===== config.mk =====
export PLATFORM = ihp-sg13g2
export DESIGN_NAME = gate_direction_decoder
export DESIGN_NICKNAME = d
export VERILOG_FILES = /design/src/rtl/gate_pkg.sv /design/src/rtl/beam_filter.sv /design/src/rtl/gate_direction_decoder.sv
export SDC_FILE = /design/constraint.sdc
export NUM_CORES = 1
export LEC_CHECK = 0
export ABC_AREA = 1
export BUFFER_PORTS_ARGS = -buffer_cell sg13g2_buf_2
export CAP_MARGIN = 20
export CORE_MARGIN = 22
export CORE_UTILIZATION = 60
export CTS_CLUSTER_DIAMETER = 50
export DETAILED_ROUTE_END_ITERATION = 10
export GPL_TIMING_DRIVEN = 1
export PLACE_DENSITY = 0.8
export REMOVE_ABC_BUFFERS = 1
export SYNTH_ARGS = -nofsm -noshare
export SYNTH_HDL_FRONTEND = slang
export SYNTH_HIERARCHICAL = 1
export SYNTH_SLANG_ARGS = --single-unit

===== constraint.sdc =====
create_clock -name clk -period 2 [get_ports clk]
set_clock_uncertainty 0.2 [all_clocks]
set_input_delay 0.6 -clock clk [delete_from_list [all_inputs] [get_ports clk]]
set_output_delay 0.6 -clock clk [all_outputs]
set_load 0.02 [all_outputs]

===== src/rtl/gate_pkg.sv =====
// Shared types and default timing for the parking-gate direction decoder.
package gate_pkg;

    localparam int DEBOUNCE_DEFAULT = 500000;
    localparam int TIMEOUT_DEFAULT  = 200000000;

    typedef enum logic [3:0] {
        IDLE       = 4'd0,
        EN1        = 4'd1,
        EN2        = 4'd2,
        EN3        = 4'd3,
        EX1        = 4'd4,
        EX2        = 4'd5,
        EX3        = 4'd6,
        WAIT_CLEAR = 4'd7,
        FAULT      = 4'd8
    } state_t;

    // States in which a crossing is in progress and the dwell timer runs.
    function automatic logic is_tracking(input state_t s);
        return (s == EN1) || (s == EN2) || (s == EN3) ||
               (s == EX1) || (s == EX2) || (s == EX3);
    endfunction

endpackage


===== src/rtl/beam_filter.sv =====
// Two-flop synchroniser plus stability filter for one raw beam-break input.
module beam_filter
    import gate_pkg::*;
#(
    parameter int DEBOUNCE_CYCLES = DEBOUNCE_DEFAULT
) (
    input  logic clk,
    input  logic reset,
    input  logic raw,
    output logic filtered
);

    localparam int CW = $clog2(DEBOUNCE_CYCLES + 1);
    localparam logic [CW-1:0] COUNT_LAST = CW'(DEBOUNCE_CYCLES - 1);

    logic          sync_p0;
    logic          sync_p1;
    logic [CW-1:0] count;

    always_ff @(posedge clk) begin
        if (!reset) begin
            sync_p0  <= 1'b0;
            sync_p1  <= 1'b0;
            count    <= '0;
            filtered <= 1'b0;
        end else begin
            sync_p0 <= raw;
            sync_p1 <= sync_p0;
            // Count consecutive cycles of disagreement; any return to agreement restarts it.
            if (sync_p1 == filtered) begin
                count <= '0;
            end else if (count == COUNT_LAST) begin
                filtered <= sync_p1;
                count    <= '0;
            end else begin
                count <= count + CW'(1);
            end
        end
    end

endmodule


===== src/rtl/gate_direction_decoder.sv =====
// Turns two raw gate beams into single-cycle entry/exit pulses by tracking crossing order.
module gate_direction_decoder
    import gate_pkg::*;
#(
    parameter int DEBOUNCE_CYCLES = DEBOUNCE_DEFAULT,
    parameter int TIMEOUT_CYCLES  = TIMEOUT_DEFAULT
) (
    input  logic clk,
    input  logic reset,
    input  logic beam_a,
    input  logic beam_b,
    output logic entry_pulse,
    output logic exit_pulse,
    output logic busy,
    output logic fault
);

    localparam int TW = $clog2(TIMEOUT_CYCLES + 1);
    localparam logic [TW-1:0] TIMER_LAST = TW'(TIMEOUT_CYCLES - 1);

    logic          a;
    logic          b;
    logic [1:0]    ab;
    logic [1:0]    ba;
    state_t        state;
    state_t        nxt;
    logic [TW-1:0] timer;
    logic          nxt_entry;
    logic          nxt_exit;

    beam_filter #(.DEBOUNCE_CYCLES(DEBOUNCE_CYCLES)) u_filter_a (
        .clk      (clk),
        .reset    (reset),
        .raw      (beam_a),
        .filtered (a)
    );

    beam_filter #(.DEBOUNCE_CYCLES(DEBOUNCE_CYCLES)) u_filter_b (
        .clk      (clk),
        .reset    (reset),
        .raw      (beam_b),
        .filtered (b)
    );

    assign ab = {a, b};
    assign ba = {b, a};

    // Exit states reuse the entry table on the swapped pair.
    always_comb begin
        nxt       = state;
        nxt_entry = 1'b0;
        nxt_exit  = 1'b0;
        case (state)
            IDLE: begin
                case (ab)
                    2'b10:   nxt = EN1;
                    2'b01:   nxt = EX1;
                    2'b11:   nxt = WAIT_CLEAR;
                    default: nxt = IDLE;
                endcase
            end
            EN1: begin
                case (ab)
                    2'b11:   nxt = EN2;
                    2'b00:   nxt = IDLE;
                    2'b01:   nxt = WAIT_CLEAR;
                    default: nxt = EN1;
                endcase
            end
            EN2: begin
                case (ab)
                    2'b01:   nxt = EN3;
                    2'b10:   nxt = EN1;
                    2'b00:   nxt = WAIT_CLEAR;
                    default: nxt = EN2;
                endcase
            end
            EN3: begin
                case (ab)
                    2'b00:   begin nxt = IDLE; nxt_entry = 1'b1; end
                    2'b11:   nxt = EN2;
                    2'b10:   nxt = WAIT_CLEAR;
                    default: nxt = EN3;
                endcase
            end
            EX1: begin
                case (ba)
                    2'b11:   nxt = EX2;
                    2'b00:   nxt = IDLE;
                    2'b01:   nxt = WAIT_CLEAR;
                    default: nxt = EX1;
                endcase
            end
            EX2: begin
                case (ba)
                    2'b01:   nxt = EX3;
                    2'b10:   nxt = EX1;
                    2'b00:   nxt = WAIT_CLEAR;
                    default: nxt = EX2;
                endcase
            end
            EX3: begin
                case (ba)
                    2'b00:   begin nxt = IDLE; nxt_exit = 1'b1; end
                    2'b11:   nxt = EX2;
                    2'b10:   nxt = WAIT_CLEAR;
                    default: nxt = EX3;
                endcase
            end
            WAIT_CLEAR, FAULT: begin
                if (ab == 2'b00) nxt = IDLE;
            end
            default: nxt = IDLE;
        endcase
        if (is_tracking(state) && (timer == TIMER_LAST)) begin
            nxt       = FAULT;
            nxt_entry = 1'b0;
            nxt_exit  = 1'b0;
        end
    end

    always_ff @(posedge clk) begin
        if (!reset) begin
            state       <= IDLE;
            timer       <= '0;
            entry_pulse <= 1'b0;
            exit_pulse  <= 1'b0;
            busy        <= 1'b0;
            fault       <= 1'b0;
        end else begin
            state       <= nxt;
            entry_pulse <= nxt_entry;
            exit_pulse  <= nxt_exit;
            busy        <= (nxt != IDLE);
            fault       <= (nxt == FAULT);
            if ((nxt != state) || !is_tracking(state)) begin
                timer <= '0;
            end else if (timer != '1) begin
                timer <= timer + TW'(1);
            end
        end
    end

endmodule


# Word-level counts from Yosys, hierarchy flattened
# Index checks and enable logic that the tools add are counted.
[classes] eq_ne=22 n_addsub=3 mux=12 bitwise=5 reduce_logical=20
[ops] op="3-bit one-hot mux with 3 select lines" n=6
[ops] op="19-bit by 1-bit adder with 19-bit output, second input constant" n=2
[ops] op="19-bit == test, second input constant" n=2
[ops] op="4-bit one-hot mux with 8 select lines" n=1
[ops] op="28-bit by 1-bit adder with 28-bit output, second input constant" n=1
[ops] op="28-bit == test, second input constant" n=1
[ops] op="28-bit inequality test, second input constant" n=1
[ops] op="4-bit by 3-bit == test with 1-bit output, second input constant" n=4
[ops] op="3-bit OR reduction" n=4
[ops] op="2-bit == test, second input constant" n=4
[ops] op="4-bit by 2-bit == test with 1-bit output, second input constant" n=2
[ops] op="4-bit == test, second input constant" n=2
[ops] op="4-bit 2-to-1 mux" n=2
[ops] op="1-bit logical OR" n=6
[ops] op="2-bit one-hot mux with 3 select lines" n=1
[ops] op="1-bit NOT" n=5
[ops] op="2-bit by 1-bit == test with 1-bit output, second input constant" n=2
[ops] op="4-bit by 1-bit == test with 1-bit output, second input constant" n=1
[ops] op="2-bit logical NOT" n=2
[ops] op="4-bit logical NOT" n=1
[ops] op="4-bit inequality test" n=1
[ops] op="2-bit AND reduction" n=2
[ops] op="4-bit nonzero test" n=1
[ops] op="2-bit OR reduction" n=2
[ops] op="other kinds (4)" n=6
[word_totals] regBits=80 out_inout_bits=4 elab_cells=76 inputBits=4

# Logic depth before layout (Yosys ltp)
# Gate-level depths: netlist of the first run.
[logic_depth] word_depth=11 depth_mapped=15 ltp_nobuf=14

# Cells and area by module
# The synthesis of the first run kept the hierarchy.
[modules_own_cells] module="gate_direction_decoder" n_inst=1 area_per_inst_um2=3757.5 cells_per_inst=277 seq_area_each_um2=1714.6
[modules_own_cells] module="beam_filter" n_inst=2 area_per_inst_um2=1845.2 cells_per_inst=115 seq_area_each_um2=1077.8

# Least setup slack after synthesis of the first run
# OpenSTA, ideal clock, no wires.
[synth_timing] path_kind="reg-to-reg" startpoint="register, netlist name fault" endpoint="register timer[25]" path_slack_ns=0.157 t_required_ns=1.677 setup_ns=0.123 arrival_ns=1.519 stages_incl_launch_ff=15 n_path_buf=1 path_cell_list="dfrbpq_1 nor2_1 inv_1 nor2_1 inv_1 nor2_1 o21ai_1 nand4_1 xnor2_1 nor3_1 nand3_1 inv_4 buf_4 o21ai_1 a21oi_1"
[synth_rtl] element="to (signal assigned)" line="gate_direction_decoder.sv:139" text="timer <= timer + TW'(1);"
[synth_rtl] element="to (decl)" line="gate_direction_decoder.sv:27" text="logic [TW-1:0] timer;"

# Worst setup path in the final report of the first run
[layout_timing] startpoint="register timer[4]" endpoint="register timer[9]"
[layout_between] elab_chain_len=6
[layout_rtl] element="28-bit == test" line="gate_direction_decoder.sv:115" text="if (is_tracking(state) && (timer == TIMER_LAST)) begin"
[layout_rtl] element="1-bit logical AND" line="gate_direction_decoder.sv:115"
[layout_rtl] element="4-bit 2-to-1 mux" line="gate_direction_decoder.sv:115"
[layout_rtl] element="4-bit inequality test" line="gate_direction_decoder.sv:136" text="if ((nxt != state) || !is_tracking(state)) begin"
[layout_rtl] element="1-bit logical OR" line="gate_direction_decoder.sv:136"
[layout_rtl] element="2-bit OR reduction (no source line)"
# Several ways; a longest one is shown, not always the timed one.
# A chain may end at the register's enable or synchronous reset.

==> tab_implementation.tex, run 1 <==
\begin{tabular}{lr}
\hline
Metric & Value \\
\hline
\multicolumn{2}{l}{\textbf{Status}} \\
Outcome & complete, but fails checks \\
Violated checks & fanout limit, setup timing \\
\multicolumn{2}{l}{\textbf{Worst setup path}} \\
Element type at the critical path start & register \\
Critical path startpoint & timer[4] \\
Endpoint required time on the critical path & 2010 ps \\
FF-to-FF End & timer[9] \\
Reg2reg setup slack & -130 ps \\
Worst R2R Path Depth & 12 \\
Crit Path Category & reg -> reg \\
Endpoint of the most critical setup path & timer[9] \\
Crit path max fanout & 5 \\
Launch point of the worst reg-to-reg path & timer[4] \\
Worst setup EP type & register \\
Critical path data arrival time & 2140 ps \\
\multicolumn{2}{l}{\textbf{GRT}} \\
Largest net degree at the start of global routing & 17 \\
GR Util All Layers & 6.54\% \\
Vias in the first global route & 3364 \\
Number of antenna violations at the first check in global routing & 0 \\
Wire length of the first global-routing pass & 18.5 mm \\
GRT Residual Overflow & 0 \\
\multicolumn{2}{l}{\textbf{STA}} \\
Final worst path period share & 106\% \\
Clock period minus final worst setup slack & 2130 ps \\
Final-report setup violation count & 25 \\
Final worst-path setup slack & -127 ps \\
RSZ-0062 raised after global routing & yes \\
Number of max-fanout violations in the final report & 1 \\
Count of pins over their slew limit & 0 \\
Upper clock frequency limit & 470 MHz \\
Slew HR & 91.1\% \\
Final hold viol count & 0 \\
Tightest Pin Transition & 224 ps \\
Worst Hold Margin & 55.3 ps \\
\multicolumn{2}{l}{\textbf{Pwr}} \\
Maximum vdd drop & 4080 µV \\
Power per cell area & 356 nW/µm² \\
Static leakage power & 242 nW \\
Overall power & 3.17 mW \\
\multicolumn{2}{l}{\textbf{Route}} \\
Number of optimization iterations in the first detailed-route pass & 4 \\
Total Routed Length & 11.6 mm \\
Per-cell routed wire length & 18.1 µm \\
Antenna viol nets, final & 0 \\
Vias per cell & 5.61 \\
Number of violations reported at the end of detailed-routing iteration 0 & 273 \\
Remaining routing DRC violations & 0 \\
Via count & 3582 \\
\multicolumn{2}{l}{\textbf{Floorplan}} \\
Core ar. & 12200 µm² \\
Starting Density & 61.3\% \\
I/O pin cnt & 8 \\
DIE AREA & 24200 µm² \\
Die Wd & 155 µm \\
Core Rows & 29 \\
Die outline height & 155 µm \\
Number of tap instances & 0 \\
\multicolumn{2}{l}{\textbf{Placed design}} \\
Setup slack after placement & -65.0 ps \\
Port Buffer Count & 7 \\
Gp weighted congestion & 0.472 \\
Detail Placement HPWL & 8.61 mm \\
\multicolumn{2}{l}{\textbf{Logic synthesis}} \\
Synth Cell Area & 7450 µm² \\
Number of synthesized register bits & 79 \\
Multiplexer share of the synthesized area & 0\% \\
Library cells used by synthesis & 29 \\
Sequential area share after synthesis & 52.0\% \\
Simple-gate share of the synthesized area & 33.8\% \\
Average cell area after synthesis & 14.7 µm² \\
Xor/xnor share of the synthesized area & 0.585\% \\
Number of instances in the synthesized netlist & 507 \\
Compound-cell area share of the yosys netlist & 5.43\% \\
Count of warnings emitted by yosys & 5 \\
Combinational family with the most area after synthesis & simple AND/OR/NAND/NOR gates \\
\multicolumn{2}{l}{\textbf{Clocking}} \\
Number of clock sinks seen by CTS & 79 \\
CTS H-tree depth & 4 \\
CTS Root Cell & sg13g2\_buf\_4 \\
Insertion delay to the later sink of the worst-skew pair & 330 ps \\
CTS clock-pin slew for the worst setup and hold paths & 30 ps \\
Number of CTS-inserted buffers & 17 \\
TritonCTS clock tree & built \\
Maximum clock path buffer count & 2 \\
\multicolumn{2}{l}{\textbf{Finish}} \\
Fraction of final layout cells sized beyond drive strength 1 & 17.8\% \\
Post-layout util & 73.1\% \\
Final nets & 644 \\
Filler cell count & 572 \\
Sequential cell area in the final layout & 3880 µm² \\
Number of antenna cells inserted & 0 \\
P\&R area growth vs syn & 19.3\% \\
Multi-input gate area in the final layout & 3100 µm² \\
\multicolumn{2}{l}{\textbf{Flow run}} \\
Max Cap Viol & 0 \\
\multicolumn{2}{l}{\textbf{Worst hold path}} \\
Class of the worst hold path & reg -> reg \\
\hline
\end{tabular}
==> worst max-delay path, cell delays in order, from the launching register on <==
cell and delay [ps]:
sg13g2_dfrbpq_2 190, sg13g2_nand3_1 120, sg13g2_nor3_2 160, sg13g2_nand4_1 200, sg13g2_nor3_2 140, sg13g2_nand4_1 180
sg13g2_nor3_2 140, sg13g2_nand4_1 210, sg13g2_buf_2 170, sg13g2_buf_8 100, sg13g2_nand3_1 60, sg13g2_nand2_1 70
sg13g2_nor2b_1 60
==> cells by family (layout without fill, tap and decap cells) <==
family          after synthesis  after routing
simple gates                281            281
buf+inv                      97            153
flops                        79             79
compound gates               44             44
other cells                   3             79
xor+xnor                      3              3
==> layout make-up <==
cell class / instances / area share (%)
clock buffer: 17 / 4.41
clock inverter: 1 / 0.0612
inverter: 90 / 5.65
multi-input combinational: 328 / 34.9
sequential: 79 / 43.6
tie: 79 / 6.45
timing repair buffer: 45 / 4.90
==> placed cells by master (no fill, tap or decap) <==
master,instances
sg13g2_nor3_1,48
sg13g2_a21oi_2,10
sg13g2_nor2b_1,6
sg13g2_or3_2,1
sg13g2_o21ai_1,13
sg13g2_nor3_2,15
sg13g2_nor2_1,68
sg13g2_tiehi,79
sg13g2_dfrbpq_2,3
sg13g2_inv_4,1
sg13g2_nor2b_2,8
sg13g2_nand2_1,51
sg13g2_buf_4,3
sg13g2_inv_1,86
sg13g2_dfrbpq_1,76
sg13g2_nor4_1,5
sg13g2_nand2_2,23
sg13g2_nand2b_2,2
sg13g2_a21oi_1,18
sg13g2_nand3_1,17
sg13g2_nand2b_1,3
sg13g2_buf_8,20
sg13g2_a22oi_1,3
sg13g2_buf_1,23
sg13g2_nand3b_1,3
sg13g2_xnor2_1,3
sg13g2_inv_2,4
sg13g2_and2_1,2
sg13g2_nand4_1,21
sg13g2_buf_2,16
sg13g2_nor2_2,8
==> per-stage QoR <==
stage	instance area, µm²	setup TNS (ps)	std cells
floorplan	7910	-6220	576
global placement	8160	-6.93	605
detailed placement	8160	-327	605
CTS	8570	0	624
global route	8890	-5440	639
finish	8890	-1940	639
==> Yosys cell counts <==
library cell	number	area, µm²
sg13g2_inv_1	85	463
sg13g2_dfrbpq_1	79	3870
sg13g2_nand2_1	70	508
sg13g2_nor2_1	70	508
sg13g2_nor3_1	49	445
sg13g2_a21oi_1	28	254
sg13g2_nand4_1	21	229
sg13g2_nand3_1	17	154
sg13g2_nor3_2	14	229
sg13g2_o21ai_1	13	118
sg13g2_nor2b_1	7	63.5
sg13g2_nor2b_2	7	88.9
sg13g2_nor2_2	6	65.3
sg13g2_nor4_1	5	54.4
sg13g2_inv_2	4	29.0
sg13g2_nand2_2	4	43.5
sg13g2_a22oi_1	3	32.5
sg13g2_buf_4	3	43.5
sg13g2_nand2b_1	3	27.2
sg13g2_nand3b_1	3	38.1
sg13g2_tiehi	3	21.8
sg13g2_xnor2_1	3	43.5
sg13g2_and2_1	2	18.1
sg13g2_buf_1	2	14.5
sg13g2_nand2b_2	2	29.0
sg13g2_buf_2	1	9.07
sg13g2_buf_8	1	23.6
sg13g2_inv_4	1	10.9
sg13g2_or3_2	1	14.5
==> sequential cells by signal (all words and copies together) (netlist names) <==
| register | flops |
|---|---|
| timer | 28 |
| u_filter_b/count | 19 |
| u_filter_a/sync_p0 | 1 |
| u_filter_b/sync_p1 | 1 |
| exit_pulse | 1 |
| u_filter_b/filtered | 1 |
| u_filter_a/filtered | 1 |
| busy | 1 |
| fault | 1 |
| entry_pulse | 1 |
| u_filter_b/sync_p0 | 1 |
| state | 3 |
| u_filter_a/sync_p1 | 1 |
| u_filter_a/count | 19 |
==> worst min path at each step <==
stage | start | endpoint | cells past startpoint
floorplan | u_filter_a/sync_p0 | u_filter_a/sync_p1 | 2
global placement | u_filter_a/sync_p0 | u_filter_a/sync_p1 | 2
detailed placement | u_filter_a/sync_p0 | u_filter_a/sync_p1 | 2
CTS | u_filter_a/sync_p0 | u_filter_a/sync_p1 | 2
global route | u_filter_a/sync_p0 | u_filter_a/sync_p1 | 2
finish | u_filter_a/sync_p0 | u_filter_a/sync_p1 | 2
==> what timing repair did <==
action	CTS	global route
pin swaps	1	17
endpoints found under the hold margin	0	0
hold buffers	0	0
resized for setup	0	46
setup buffers	1	16
setup endpoints to repair	7	31
==> metal layers <==
metal   routed length, µm  global-route usage, %
Metal4                508                      0
Metal5                  0                      0
Metal3               4530                   9.58
Metal2               6560                   17.6
==> power by group <==
part	switching [mW]	total [mW]	internal, mW
combinational	0.0270	0.0318	0.00477
clock	0.388	0.992	0.603
sequential	0.00137	2.14	2.14
total	0.417	3.17	2.75
Note: power is estimated with default switching activity, not from simulation.
==> run 2, diff against run 1 <==
- REMOVE_ABC_BUFFERS: 1 -> unset
- SKIP_CTS_REPAIR_TIMING: unset -> 1
==> tab_implementation.tex, run 2 (synthesized netlist as in run 1, its figures left out) <==
\begin{tabular}{lr}
\hline
Metric & Value \\
\hline
\multicolumn{2}{l}{\textbf{Worst setup path}} \\
Crit path max fanout & 8 \\
Endpoint required time on the critical path & 2010 ps \\
Worst R2R Path Depth & 11 \\
Critical path data arrival time & 1930 ps \\
FF-to-FF End & timer[3] \\
Reg2reg setup slack & 80 ps \\
Launch point of the worst reg-to-reg path & timer[0] \\
Crit Path Category & reg -> reg \\
Worst setup EP type & register \\
Element type at the critical path start & register \\
\multicolumn{2}{l}{\textbf{Finish}} \\
Number of antenna cells inserted & 0 \\
Final nets & 645 \\
Largest register FFs & 28 \\
Post-layout util & 72.0\% \\
Fraction of final layout cells sized beyond drive strength 1 & 13.6\% \\
Regs by FF count & timer x28, u\_filter\_a/count x19, u\_filter\_b/count x19 \\
P\&R area growth vs syn & 17.5\% \\
Biggest register & timer \\
Most frequent standard cell in the layout excluding fill and tap cells & sg13g2\_inv\_1 \\
Highest-count cells in the layout ignoring fill and taps & sg13g2\_inv\_1, sg13g2\_tiehi, sg13g2\_dfrbpq\_1 \\
\multicolumn{2}{l}{\textbf{Clocking}} \\
Number of CTS-inserted buffers & 17 \\
CTS Root Cell & sg13g2\_buf\_4 \\
CTS clock-pin slew for the worst setup and hold paths & 30 ps \\
Insertion delay to the later sink of the worst-skew pair & 340 ps \\
Maximum clock path buffer count & 2 \\
CTS H-tree depth & 4 \\
Number of clock sinks seen by CTS & 79 \\
TritonCTS clock tree & built \\
\multicolumn{2}{l}{\textbf{Pwr}} \\
Comb pwr share & 1.0\% \\
Power per cell area & 361 nW/µm² \\
Switching power total & 0.412 mW \\
Sequential share of power & 67.8\% \\
Part of the total power dissipated in the clock network & 31.2\% \\
Static leakage power & 253 nW \\
Overall power & 3.16 mW \\
Internal power & 2.75 mW \\
Maximum vdd drop & 3100 µV \\
Sw Share & 13.0\% \\
\multicolumn{2}{l}{\textbf{Route}} \\
Antenna viol nets, final & 0 \\
Total Routed Length & 10.9 mm \\
Number of violations reported at the end of detailed-routing iteration 0 & 144 \\
Amount of wire on Metal4 after detailed routing & 345 µm \\
Metal3 routed WL & 4.18 mm \\
WL Metal2 & 6.35 mm \\
Remaining routing DRC violations & 0 \\
Vias per cell & 5.35 \\
Per-cell routed wire length & 17.0 µm \\
Via count & 3424 \\
Number of optimization iterations in the first detailed-route pass & 4 \\
\multicolumn{2}{l}{\textbf{Floorplan}} \\
I/O pin cnt & 8 \\
DIE AREA & 24200 µm² \\
Starting Density & 61.3\% \\
Core Rows & 29 \\
Die outline height & 155 µm \\
Die Wd & 155 µm \\
Number of tap instances & 0 \\
Core ar. & 12200 µm² \\
\multicolumn{2}{l}{\textbf{GRT}} \\
GRT Max-Usage Layer & Metal2 \\
Metal2 Use GR & 17.6\% \\
Largest net degree at the start of global routing & 17 \\
GR Metal3 Demand/Resource & 9.02\% \\
Vias in the first global route & 3344 \\
Wire length of the first global-routing pass & 18.2 mm \\
Number of antenna violations at the first check in global routing & 0 \\
Metal4 track utilization from global routing & 0.0192\% \\
GR Util All Layers & 6.39\% \\
GRT Residual Overflow & 0 \\
\multicolumn{2}{l}{\textbf{Placed design}} \\
Gp weighted congestion & 0.481 \\
Port Buffer Count & 7 \\
Detail Placement HPWL & 8.39 mm \\
\multicolumn{2}{l}{\textbf{Worst hold path}} \\
Critical hold path startpoint & u\_filter\_b/sync\_p0 \\
Worst Hold Endpoint & u\_filter\_b/sync\_p1 \\
Hold Path Cell Cnt & 2 \\
Class of the worst hold path & reg -> reg \\
\multicolumn{2}{l}{\textbf{STA}} \\
RSZ-0062 raised after global routing & yes \\
Clock period minus final worst setup slack & 1920 ps \\
Tightest Pin Transition & 221 ps \\
Number of max-fanout violations in the final report & 1 \\
Final-report setup violation count & 0 \\
Count of pins over their slew limit & 0 \\
Final worst path period share & 96.1\% \\
Slew HR & 91.2\% \\
Final hold viol count & 0 \\
Upper clock frequency limit & 520 MHz \\
\multicolumn{2}{l}{\textbf{Status}} \\
Violated checks & fanout limit \\
Outcome & complete, but fails checks \\
\multicolumn{2}{l}{\textbf{Flow run}} \\
Max Cap Viol & 0 \\
\hline
\end{tabular}
[run 2: worst max-delay path by stage]
stage / slack [ps] / endpoint / startpoint / cells after the start
3_5_place_dp: 50 / timer[3] / timer[3] / 11
5_1_grt: -50 / timer[1] / timer[0] / 11
2_1_floorplan: 160 / timer[25] / fault / 14
6_report: 80 / timer[3] / timer[0] / 11
4_1_cts: 40 / timer[3] / timer[3] / 11
3_3_place_gp: 170 / timer[9] / timer[4] / 11
[run 2: worst max-delay path, cell delays in order (launching register included)]
cell             delay, ps
sg13g2_dfrbpq_1        200
sg13g2_nand2_2          90
sg13g2_nor3_2          140
sg13g2_nand4_1         170
sg13g2_nor3_2          150
sg13g2_nand4_1         170
sg13g2_nor3_2          110
sg13g2_nand4_1         180
sg13g2_buf_2           170
sg13g2_nand3_1          80
sg13g2_nand2_1          60
sg13g2_nor2_1           60
[run 2: cell type report]
type | instances | area, µm²
clock buffer | 17 | 392
clock inverter | 1 | 5.44
fill | 568 | 3400
inverter | 90 | 504
multi-input combinational | 328 | 3020
sequential | 79 | 3880
tie | 79 | 573
timing repair buffer | 46 | 386
[run 2: per-layer routing]
| metal | part of all wire (%) | vias up |
|---|---|---|
| Metal1 | - | 1889 |
| Metal2 | 58 | 1467 |
| Metal4 | 3.2 | 0 |
| Metal3 | 38 | 68 |
| Metal5 | 0 | - |
[run 2: power by group through the flow]
| stage | clock network (mW) | logic (mW) | registers [mW] |
|---|---|---|---|
| floorplan | 0 | 0.0220 | 2.16 |
| global placement | 0 | 0.0284 | 2.16 |
| detailed placement | 0 | 0.0291 | 2.16 |
| CTS | 1.01 | 0.0292 | 2.14 |
| global route | 1.07 | 0.0381 | 2.14 |
| finish | 0.987 | 0.0321 | 2.14 |
[run 2: per-stage QoR]
step | cells | hold WS, ps | instance area (µm²) | setup TNS (ps) | setup slack [ps]
floorplan | 583 | 38.8 | 8000 | 0 | 157
global placement | 605 | 43.2 | 8140 | 0 | 165
detailed placement | 605 | 49.0 | 8140 | 0 | 52.4
CTS | 623 | 57.5 | 8540 | 0 | 39.4
global route | 640 | 66.9 | 8750 | -392 | -50.1
finish | 640 | 54.6 | 8750 | 0 | 77.2
==> run 3, diff against run 2 <==
- CORE_MARGIN: 22 -> unset
==> tab_implementation.tex, run 3 (synthesized netlist as in run 1, its figures left out) <==
\begin{tabular}{lr}
\hline
Metric & Value \\
\hline
\multicolumn{2}{l}{\textbf{Worst setup path}} \\
CP Cell Sequence & nand3\_1, nor3\_2, nand4\_1, nor3\_2, nand4\_1, nor3\_2, nand4\_1, buf\_4, buf\_8, nand3\_1, nand2\_1, nor2b\_1 \\
Endpoint required time on the critical path & 2010 ps \\
Reg2reg setup slack & -80 ps \\
Worst setup EP type & register \\
Element type at the critical path start & register \\
Worst R2R Path Depth & 12 \\
Crit-path leading delay family & simple AND/OR/NAND/NOR gates \\
Delay of the slowest cell on the worst path & 190 ps \\
FF-to-FF End & timer[9] \\
Crit Path Category & reg -> reg \\
Slowest cell on the critical path & sg13g2\_dfrbpq\_2 \\
Launch point of the worst reg-to-reg path & timer[2] \\
Crit path max fanout & 7 \\
Critical path buffer and inverter count & 2 \\
Critical path data arrival time & 2090 ps \\
\multicolumn{2}{l}{\textbf{Worst hold path}} \\
Worst Hold Endpoint & u\_filter\_a/sync\_p1 \\
Critical hold path startpoint & u\_filter\_a/sync\_p0 \\
Hold Path Cell Cnt & 2 \\
Class of the worst hold path & reg -> reg \\
\multicolumn{2}{l}{\textbf{Finish}} \\
P\&R area growth vs syn & 20.2\% \\
Largest register FFs & 28 \\
Fraction of final layout cells sized beyond drive strength 1 & 15.9\% \\
Most frequent standard cell in the layout excluding fill and tap cells & sg13g2\_inv\_1 \\
Number of antenna cells inserted & 0 \\
Number of non-filler instances in the completed layout & 649 \\
Final nets & 654 \\
Highest-count cells in the layout ignoring fill and taps & sg13g2\_inv\_1, sg13g2\_tiehi, sg13g2\_dfrbpq\_1 \\
Regs by FF count & timer x28, u\_filter\_a/count x19, u\_filter\_b/count x19 \\
Biggest register & timer \\
\multicolumn{2}{l}{\textbf{STA}} \\
Upper clock frequency limit & 481 MHz \\
Final worst-path setup slack & -76.9 ps \\
Slew HR & 88.3\% \\
RSZ-0062 raised after global routing & yes \\
Final hold viol count & 0 \\
Final-report setup violation count & 18 \\
Count of pins over their slew limit & 0 \\
Number of max-fanout violations in the final report & 1 \\
Final worst path period share & 104\% \\
Summed negative setup slack over all endpoints & -748 ps \\
Tightest Pin Transition & 292 ps \\
Clock period minus final worst setup slack & 2080 ps \\
\multicolumn{2}{l}{\textbf{Floorplan}} \\
I/O pin cnt & 8 \\
Die outline height & 146 µm \\
Starting Density & 61.3\% \\
Number of tap instances & 0 \\
Die Wd & 146 µm \\
DIE AREA & 21400 µm² \\
Core ar. & 12200 µm² \\
Core Rows & 29 \\
\multicolumn{2}{l}{\textbf{Pwr}} \\
Overall power & 3.16 mW \\
Maximum vdd drop & 5900 µV \\
Power per cell area & 352 nW/µm² \\
Static leakage power & 245 nW \\
\multicolumn{2}{l}{\textbf{Clocking}} \\
Number of CTS-inserted buffers & 17 \\
Number of clock sinks seen by CTS & 79 \\
TritonCTS clock tree & built \\
CTS clock-pin slew for the worst setup and hold paths & 30 ps \\
Insertion delay to the later sink of the worst-skew pair & 340 ps \\
Maximum clock path buffer count & 2 \\
CTS H-tree depth & 4 \\
CTS Root Cell & sg13g2\_buf\_4 \\
\multicolumn{2}{l}{\textbf{Status}} \\
Outcome & complete, but fails checks \\
Violated checks & fanout limit, setup timing \\
\multicolumn{2}{l}{\textbf{GRT}} \\
GRT Residual Overflow & 0 \\
GR Util All Layers & 7.33\% \\
Number of antenna violations at the first check in global routing & 0 \\
Wire length of the first global-routing pass & 18.4 mm \\
Vias in the first global route & 3398 \\
Largest net degree at the start of global routing & 17 \\
\multicolumn{2}{l}{\textbf{Route}} \\
Remaining routing DRC violations & 0 \\
Antenna viol nets, final & 0 \\
Vias per cell & 5.44 \\
Number of optimization iterations in the first detailed-route pass & 4 \\
Via count & 3533 \\
Total Routed Length & 11.0 mm \\
Number of violations reported at the end of detailed-routing iteration 0 & 258 \\
Per-cell routed wire length & 17.0 µm \\
\multicolumn{2}{l}{\textbf{Flow run}} \\
Max Cap Viol & 0 \\
\multicolumn{2}{l}{\textbf{Placed design}} \\
Gp weighted congestion & 0.472 \\
Cells after DPL & 608 \\
Port Buffer Count & 7 \\
Detail Placement HPWL & 8.23 mm \\
\hline
\end{tabular}
## run 3: where the power goes
part	switching, mW	internal, mW
combinational	0.0266	0.00492
sequential	0.00149	2.14
clock	0.378	0.604
total	0.406	2.75
## run 3: worst min-delay path, cell delays in order (launching register included)
cell	delay [ps]
sg13g2_dfrbpq_1	170
sg13g2_nand2_1	40
sg13g2_inv_1	30
## run 3: area by class of cell
class	count	area, µm²
Multi-Input combinational cell	328	3050
Clock buffer	17	392
Clock inverter	1	5.44
Sequential cell	79	3880
Fill cell	535	3200
Tie cell	79	573
Timing Repair Buffer	55	553
Inverter	90	503
## run 3: metrics by stage
step           cell area (µm²)  hold WS, ps  utilization (%)  setup slack, ps
3_5_place_dp              8190         53.6             67.4             26.5
3_3_place_gp              8190         43.4             67.4              162
2_1_floorplan             8000         38.8                -              157
4_1_cts                   8590         64.5             70.7             5.00
6_report                  8960         58.5             73.7            -76.9
5_1_grt                   8960         69.4             73.7             -227
## run 3: per-layer routing
layer	up-vias	wire length, µm	global-route usage, %
Metal1	1912	-	-
Metal5	-	0	0
Metal3	107	4180	10.2
Metal4	0	550	0.173
Metal2	1514	6300	20.2
## run 3: how the worst max path moves through the flow
stage | startpoint | endpoint | slack, ps | depth (start not counted)
after floorplan | fault | timer[25] | 160 | 14
after global placement | timer[0] | timer[3] | 160 | 11
after detailed placement | timer[3] | timer[1] | 30 | 12
after CTS | timer[3] | timer[1] | 5 | 12
after global routing | timer[2] | timer[9] | -230 | 12
final | timer[2] | timer[9] | -80 | 12
